$ cat src/rtl/lcd_buf_arbiter.sv
// Two-requester round-robin write arbiter for a 32-character LCD display buffer,
// with a registered read port and a 32-cycle buffer clear sequence.
module lcd_buf_arbiter #(
    parameter logic [7:0] FILL_CHAR = 8'h20
) (
    input  logic       clk,
    input  logic       rst_n,
    input  logic [4:0] sel,
    output logic [7:0] dd_data,
    input  logic       req0,
    input  logic       req1,
    input  logic [4:0] addr0,
    input  logic [4:0] addr1,
    input  logic [7:0] char0,
    input  logic [7:0] char1,
    output logic       gnt0,
    output logic       gnt1,
    input  logic       clr,
    output logic       busy
);

    localparam logic StIdle  = 1'b0;
    localparam logic StClear = 1'b1;

    logic       state_q, state_d;
    logic [4:0] cnt_q, cnt_d;
    logic       last_q, last_d;
    logic [7:0] buf_q [32];
    logic [7:0] dd_data_q;
    logic       arb_en;

    // Grants are gated by rst_n so nothing is granted while reset is held.
    always_comb begin
        arb_en = rst_n && (state_q == StIdle) && !clr;
        gnt0   = arb_en && req0 && (!req1 || last_q);
        gnt1   = arb_en && req1 && (!req0 || !last_q);
        busy   = (state_q == StClear);
    end

    always_comb begin
        state_d = state_q;
        cnt_d   = cnt_q;
        last_d  = last_q;
        if (state_q == StClear) begin
            cnt_d = cnt_q + 5'd1;
            if (cnt_q == 5'd31) begin
                state_d = StIdle;
            end
        end else if (clr) begin
            state_d = StClear;
            cnt_d   = 5'd0;
        end else if (gnt0) begin
            last_d = 1'b0;
        end else if (gnt1) begin
            last_d = 1'b1;
        end
    end

    always_ff @(posedge clk or negedge rst_n) begin
        if (!rst_n) begin
            state_q <= StIdle;
            cnt_q   <= 5'd0;
            last_q  <= 1'b1;
        end else begin
            state_q <= state_d;
            cnt_q   <= cnt_d;
            last_q  <= last_d;
        end
    end

    always_ff @(posedge clk or negedge rst_n) begin
        if (!rst_n) begin
            for (int i = 0; i < 32; i++) begin
                buf_q[i] <= FILL_CHAR;
            end
        end else if (state_q == StClear) begin
            buf_q[cnt_q] <= FILL_CHAR;
        end else if (gnt0) begin
            buf_q[addr0] <= char0;
        end else if (gnt1) begin
            buf_q[addr1] <= char1;
        end
    end

    // Read samples the pre-write contents, so same-cycle writes show up one cycle later.
    always_ff @(posedge clk or negedge rst_n) begin
        if (!rst_n) begin
            dd_data_q <= FILL_CHAR;
        end else begin
            dd_data_q <= buf_q[sel];
        end
    end

    assign dd_data = dd_data_q;

endmodule
$ cat config.mk
export PLATFORM = ihp-sg13g2
export DESIGN_NAME = lcd_buf_arbiter
export DESIGN_NICKNAME = d
export VERILOG_FILES = /design/src/rtl/lcd_buf_arbiter.sv
export SDC_FILE = /design/constraint.sdc
export NUM_CORES = 1
export LEC_CHECK = 0
export BUFFER_PORTS_ARGS = -buffer_cell sg13g2_buf_4
export CORE_MARGIN = 20
export CORE_UTILIZATION = 65
export DETAILED_ROUTE_END_ITERATION = 10
export PLACE_DENSITY = 0.84
export SYNTH_ARGS = -nofsm -noshare
export SYNTH_HDL_FRONTEND = slang
export SYNTH_SLANG_ARGS = --single-unit
$ cat constraint.sdc
create_clock -name clk -period 4.5 [get_ports clk]
set_clock_uncertainty 0.15 [all_clocks]
set_input_delay 0.9 -clock clk [delete_from_list [all_inputs] [get_ports clk]]
set_output_delay 0.9 -clock clk [all_outputs]
set_load 0.01 [all_outputs]
### Word-level counts from Yosys, hierarchy flattened

Index checks and enable logic that the tools add are counted.

| word-level totals | value |
|---|---|
| bits in latches | 0 |
| memories | 0 |
| logic and storage cells | 94 |
| RAM bits | 0 |
| input port bits | 36 |
| memory bits (read-only) | 0 |
| bits in registers | 271 |

| operators by class | value |
|---|---|
| multiply operators | 0 |
| reduce and logical (&&, ||, !) cells | 19 |
| divide/modulo/power cells | 0 |
| $add $sub $neg | 1 |
| order comparisons | 7 |
| shift operators | 0 |
| bitwise logic cells | 9 |
| mux-type cells | 21 |
| eq/ne operators | 1 |

Operators with widths:

| kind | count |
|---|---|
| 256-bit two-way mux | 3 |
| 256-bit bitwise mux | 2 |
| 224-bit AND | 1 |
| 224-bit inverter | 1 |
| 8-bit demux with 5-bit select | 3 |
| 8-bit binary-select mux with 5-bit select | 1 |
| 8-bit two-way mux | 5 |
| 32-bit OR | 1 |
| 6-bit >= comparator (second input constant) | 4 |
| 5-bit inverter with 6-bit output | 4 |
| 6-bit by 1-bit < comparator with 1-bit output (second input constant) | 3 |
| 5-bit two-way mux | 2 |
| 1-bit logical AND | 9 |
| 5-bit by 1-bit adder with 5-bit output (second input constant) | 1 |
| 5-bit == test (second input constant) | 1 |
| 1-bit two-way mux | 5 |
| 1-bit logical NOT | 4 |
| 2-bit nonzero test | 2 |
| 3-bit AND reduction | 1 |
| 3-bit nonzero test | 1 |
| 1-bit logical OR | 2 |
| 1-bit inverter | 2 |

### Longest topological paths before layout

Gate-level depths: netlist (run 1).

| depth | value |
|---|---|
| depth after elaboration | 9 |
| depth in mapped cells | 11 |
| depth with buffers taken out | 6 |

### Worst setup path before layout (run 1)

OpenSTA, ideal clock, no wires.

| timing | value |
|---|---|
| path type | input to output |
| from | in rst_n |
| to | out gnt0 |
| stages | 7 |
| arrival | 1.499 ns |
| setup slack | 1.951 ns |
| path through | buf_4 -> nand4_1 -> buf_4 -> inv_2 -> buf_8 -> buf_8 -> buf_2 |

| between the ends | value |
|---|---|
| cells in the longest elaborated chain, start to end | 4 |

RTL lines:

| item | RTL line | text |
|---|---|---|
| from (decl) | 7 | `input logic rst_n,` |
| 1-bit logical AND (2 in series) | 34 | `arb_en = rst_n && (state_q == StIdle) && !clr;` |
| 1-bit logical AND (2 in series) | 35 | `gnt0 = arb_en && req0 && (!req1 \|\| last_q);` |
| to (decl) | 16 | `output logic gnt0,` |

No other way between the ends.

### Worst setup path in the final report (run 1)

| timing | value |
|---|---|
| from | in req1 |
| to | reg buf_q[84] (netlist name) |

| between the ends | value |
|---|---|
| cells in the longest elaborated chain, start to end | 5 |

RTL lines:

| item | RTL line | text |
|---|---|---|
| from (decl) | 11 | `input logic req1,` |
| 1-bit logical NOT | 35 |  |
| 1-bit logical OR | 35 |  |
| 1-bit logical AND | 35 |  |
| 256-bit two-way mux | 78 | `end else if (gnt0) begin` |
| 256-bit two-way mux | 76 | `end else if (state_q == StClear) begin` |
| to (signal, indexed assignment) | 79 | `buf_q[addr0] <= char0;` |
| to (signal, indexed assignment) | 81 | `buf_q[addr1] <= char1;` |
| to (decl) | 28 | `logic [7:0] buf_q [32];` |

Parallel ways exist; a longest one is shown, timed or not.
A chain may end at the register's enable or synchronous reset.

==> results of run 1 <==
placed cells by master, fill, tap and decap left out:
cell,count
a221oi_1,63
inv_1,164
nand3b_1,38
a21o_1,105
nor2_2,4
buf_1,337
nor2b_2,2
xor2_1,2
buf_4,46
nor2_1,230
and2_1,27
or2_1,15
buf_16,40
and4_1,8
nor2b_1,9
nand2b_1,44
buf_2,2
nand2_2,1
xnor2_1,2
mux4_1,74
buf_8,9
mux2_1,216
nand4_1,74
nor3_2,3
a22oi_1,7
inv_2,1
nor4_2,5
dfrbpq_1,271
nand3_1,329
and3_1,12
nand2_1,40
a21oi_1,13
nor3_1,172
or3_1,10
nor4_1,3
o21ai_1,200
final cells by class:
class | count | area (um2)
Clock buffer | 49 | 2030
Clock inverter | 1 | 5.44
Fill cell | 2664 | 18200
Inverter | 164 | 894
Multi-Input combinational cell | 1708 | 20400
Sequential cell | 271 | 13300
Timing Repair Buffer | 385 | 3130
worst max path at each step:
stage | startpoint | end | slack (ns) | cells past startpoint
floorplan | rst_n | gnt0 | 1.95 | 7
global placement | req1 | buf_q[114] | 1.41 | 13
detailed placement | req1 | buf_q[33] | 1.30 | 13
CTS | rst_n | gnt1 | 1.63 | 6
global route | req1 | buf_q[113] | 1.47 | 13
finish | req1 | buf_q[84] | 1.54 | 13
power by group through the flow:
stage | combinational (uW) | sequential (uW) | clock (uW)
floorplan | 1190 | 4270 | 0
global placement | 1500 | 4350 | 0
detailed placement | 1550 | 4370 | 0
CTS | 1570 | 4350 | 2190
global route | 1720 | 4390 | 2270
finish | 1620 | 4350 | 2200
registers in the layout (all words and copies together), names as in the netlist:
signal	flops
buf_q	256
dd_data	8
cnt_q	5
busy	1
last_q	1
through the flow:
step	instances	hold WS (ns)	util, %	total power [uW]	cell area, um2
floorplan	2546	0.127	-	5460	38700
global placement	2528	0.137	65.0	5850	37700
detailed placement	2528	0.141	65.0	5920	37700
CTS	2578	0.152	68.5	8100	39700
global route	2578	0.161	68.5	8380	39700
finish	2578	0.146	68.5	8170	39700
layer usage:
layer / track usage [%] / up-vias / routed length [um]
Metal5: 0.877 / - / 2580
Metal4: 3.51 / 194 / 15800
Metal3: 25.4 / 2154 / 44800
Metal2: 37.9 / 9763 / 41300
Metal1: - / 9254 / -
kinds of logic (layout without fill, tap and decap cells):
family	Yosys count	in the layout	synth area share [%]
AOI/OAI and AO/OA	388	388	11.0
xor gates and xnor gates	4	4	0.150
buffers and inverters	567	599	13.0
DFF	271	271	34.3
muxes	290	290	17.4
and+or+nand+nor	1026	1026	24.1
worst max-delay path: stages:
cell and delay [ns]:
buf_4 0.07, nand2_2 0.06, nand4_1 0.06, buf_1 0.23, buf_1 0.20, buf_1 0.19, buf_1 0.23, buf_1 0.20
buf_1 0.21, buf_1 0.27, mux2_1 0.22, nand3_1 0.05, o21ai_1 0.07
==> flow_metrics.tcl, run 1 <==
set metrics [dict create \
    yosys_register_bits 271 \
    ir_drop_v 0.00436 \
    rows 63 \
    htree_levels 3 \
    ys_seq_area_share_pct 34.3 \
    cts_resized 0 \
    detail-route-antenna-nets 0 \
    grt_pass1_vias 19700 \
    cts_setup_buffers 0 \
    power_density_mw_per_mm2 206 \
    hold_path_startpoint "buf_q[18]" \
    start_util_pct 66.8 \
    core_area_mm2 0.0580 \
    hold_viol 0 \
    fin_crit_ns 2.96 \
    dp_slack_ns 1.30 \
    combPwrFrac_pct 19.8 \
    p_int_uw 6170 \
    synthFlopType "dfrbpq_1" \
    dpl.hpwl_um 80500 \
    rr_worst_depth 12 \
    synthCells 2546 \
    vias 21400 \
    synth_area_mm2 0.0387 \
    syn_nets 2582 \
    p_leak_uw 1.37 \
    start_kind "primary input" \
    drtIter0Drc 2393 \
    antenna_cells 0 \
    worstMarginPinSlew_ns 0.941 \
    synthTopCellsByCount "nand3_1, dfrbpq_1, nor2_1" \
    syn_avg_cell_area_um2 15.2 \
    place.gp.congestion 0.609 \
    grt_pass1_wl_um 152000 \
    totalWireLength_um 105000 \
    cts_buffers 43 \
    finalSetupViolations 0 \
    slew_viol_final 0 \
    io_buffers 46 \
    final_nets 2609 \
    clk_latency_ns 0.33 \
    hold_path_class "reg2reg" \
    synthTopCellsByArea "dfrbpq_1, mux2_1, nand3_1" \
    switchingPower_uw 2000 \
    clock-root-buffer "buf_8" \
    clock.fmax_mhz 338 \
    outcome "completed" \
    rsz0062_at_grt "false" \
    routed_via_density 8.29 \
    drt-pass1-iter-count 5 \
    synthDistinctLibCells 36 \
    rr_startpoint "busy" \
    fin_tns_setup_ns 0 \
    cts_tree "built" \
    antenna_found_initial 0 \
    maxCapViolCount 0 \
    path_clk_slew_ns 0.03 \
    n_tap_cell 0 \
    critical_path_class "in2reg" \
    worst_slack_ns 1.54 \
    grt_max_degree 9 \
    hold_depth 2 \
    die_w_um 284 \
    swShare_pct 24.5 \
    io_pins 47 \
    cts_sinks 271 \
    yosysMostFrequentCell "nand3_1" \
    area_delta_synth_final_pct 2.61 \
    grt-ovfl-total 0 \
    drc 0 \
    postCtsHoldBufs 0 \
    r2r_slack_ns 1.97 \
    r2r-end "buf_q[84]" \
    drv_fanout 0 \
    track_usage_pct 16.5 \
    cp-end-kind "register" \
    synth.top_cell.area_share_pct 34.3 \
    fin_crit_sh_pct 65.7 \
    yosys.area.top_type "dfrbpq_1" \
    crit_arrival_ns 2.96 \
    path_max_fanout 8 \
    yosysWarnings 1 \
    clk_path_buf_depth 3 \
    clkPwrFrac_pct 26.9 \
    required_ns 4.51 \
    p_seq_share_pct 53.3 \
    slew_headroom_pct 62.5 \
    fp.dieH_um 284 \
    wl_per_cell_um 40.5 \
    drive_gt1_share_pct 4.38 \
    hold_end "buf_q[18]" \
    die_area_mm2 0.0807 \
]
Note: power is estimated with default switching activity, not from simulation.
==> inputs of run 2 (changes only) <==
- CORE_UTILIZATION: 65 -> 64
- PLACE_DENSITY: 0.84 -> 0.83
- clock period: 4.5 -> 3.1 ns (I/O delays scaled with it)
==> flow_metrics.tcl, run 2 (synthesis gave the netlist of run 1 again) <==
set metrics [dict create \
    outcome "completed" \
    cts_buffers 43 \
    crit_path_cell_trace "buf_4, nor2_2, nand4_1, inv_2, buf_1, buf_4" \
    totalWireLength_um 105000 \
    antenna_found_initial 0 \
    fin_crit_ns 2.51 \
    hold_depth 2 \
    path_clk_slew_ns 0.03 \
    critical_path_class "in2out" \
    hold_viol 0 \
    postCtsHoldBufs 0 \
    grt_pass1_vias 19900 \
    drc 0 \
    drtIter0Drc 2461 \
    drv_fanout 0 \
    dpl.hpwl_um 81800 \
    start_kind "primary input" \
    final_common_cell "buf_1" \
    wl_metal2_um 41700 \
    hold_path_class "reg2reg" \
    clkPwrFrac_pct 26.8 \
    cp_common_cell "buf_4" \
    combPwrFrac_pct 20.0 \
    total_power_uw 11800 \
    fill_cells 2756 \
    maxCapViolCount 0 \
    die_w_um 286 \
    slew_headroom_pct 63.4 \
    antenna_cells 0 \
    final_nets 2640 \
    rsz0062_at_grt "false" \
    dp_slack_ns 0.430 \
    fin_cells 2609 \
    ir_drop_v 0.00807 \
    htree_levels 3 \
    crit_path_max_incr_delay_ns 0.32 \
    clk_latency_ns 0.32 \
    worst_slack_ns 0.586 \
    n_tap_cell 0 \
    finalSetupViolations 0 \
    detail-route-antenna-nets 0 \
    path_max_fanout 8 \
    fp.dieH_um 286 \
    wl_per_cell_um 40.1 \
    cts_sinks 271 \
    core_area_mm2 0.0593 \
    swShare_pct 24.2 \
    rows 64 \
    largest_reg_flops 256 \
    required_ns 2.33 \
    fin_tns_setup_ns 0 \
    grt-ovfl-total 0 \
    io_buffers 46 \
    cts_setup_buffers 0 \
    area_delta_synth_final_pct 3.34 \
    track_usage_pct 16.4 \
    crit_arrival_ns 1.74 \
    mostFrequentLayoutCells "buf_1, nand3_1, dfrbpq_1" \
    cts_tree "built" \
    cp-end-kind "output pin" \
    die_area_mm2 0.0817 \
    start_util_pct 65.2 \
    top_register "buf_q" \
    p_int_uw 8980 \
    place_inst 2559 \
    cts_resized 0 \
    power_density_mw_per_mm2 296 \
    fin_crit_sh_pct 81.1 \
    vias 21200 \
    wl_metal3_um 45700 \
    place.gp.congestion 0.618 \
    io_pins 47 \
    drive_gt1_share_pct 4.87 \
    grt_pass1_wl_um 153000 \
    clk_path_buf_depth 3 \
    rr_worst_depth 8 \
    p_seq_share_pct 53.3 \
    worstMarginPinSlew_ns 0.918 \
    grt_max_degree 9 \
    route.metal4.wl_um 15600 \
    drt-pass1-iter-count 5 \
    clock-root-buffer "buf_8" \
    clock.fmax_mhz 398 \
    switchingPower_uw 2870 \
    routed_via_density 8.11 \
    p_leak_uw 1.45 \
    slew_viol_final 0 \
    top_layer "Metal5" \
    crit_slowest_cell "nand4_1" \
]
==> run 2: per-stage QoR <==
step                cell area (um2)  hold slack [ns]  utilization [%]
finish                        40000            0.148             67.4
global route                  40000            0.162             67.4
CTS                           40000            0.149             67.4
detailed placement            38000            0.142             64.0
global placement              38000            0.138             64.0
floorplan                     38700            0.127                -
==> run 2: worst paths after layout <==
path / start / to / slack (ns)
setup / recovery: clr / gnt0 / 0.59
hold / removal: buf_q[50] / buf_q[50] / 0.15
setup reg to reg: busy / buf_q[59] / 0.71
hold reg to reg: buf_q[50] / buf_q[50] / 0.15
max in group asynchronous: rst_n / buf_q[35] / 0.73
min in group asynchronous: rst_n / last_q / 0.58
==> run 2: power by group through the flow <==
stage               Combinational (uW)  Sequential (uW)  Clock [uW]
floorplan                         1730             6190           0
global placement                  2210             6310           0
detailed placement                2280             6340           0
CTS                               2300             6310        3160
global route                      2520             6370        3280
finish                            2360             6310        3170
==> run 2: worst max-delay path, delay by kind of cell <==
kind	cells	cell delay [ns]
buffers and inverters	4	0.72
AND/OR/NAND/NOR	2	0.40
==> run 2: layout make-up <==
cell class	instances	area, um2	share of cell area, %
inverters	164	894	2.24
flip-flops and latches	271	13300	33.2
clock buffers	49	2030	5.07
clock inverters	1	5.44	0.0136
repair buffers	416	3410	8.53
multi-input cells	1708	20400	50.9
==> run 2: per-layer routing <==
metal / global-route usage, % / vias up
Metal3: 25.7 / 2042
Metal5: 0.444 / -
Metal1: - / 9310
Metal2: 37.4 / 9667
Metal4: 3.72 / 139
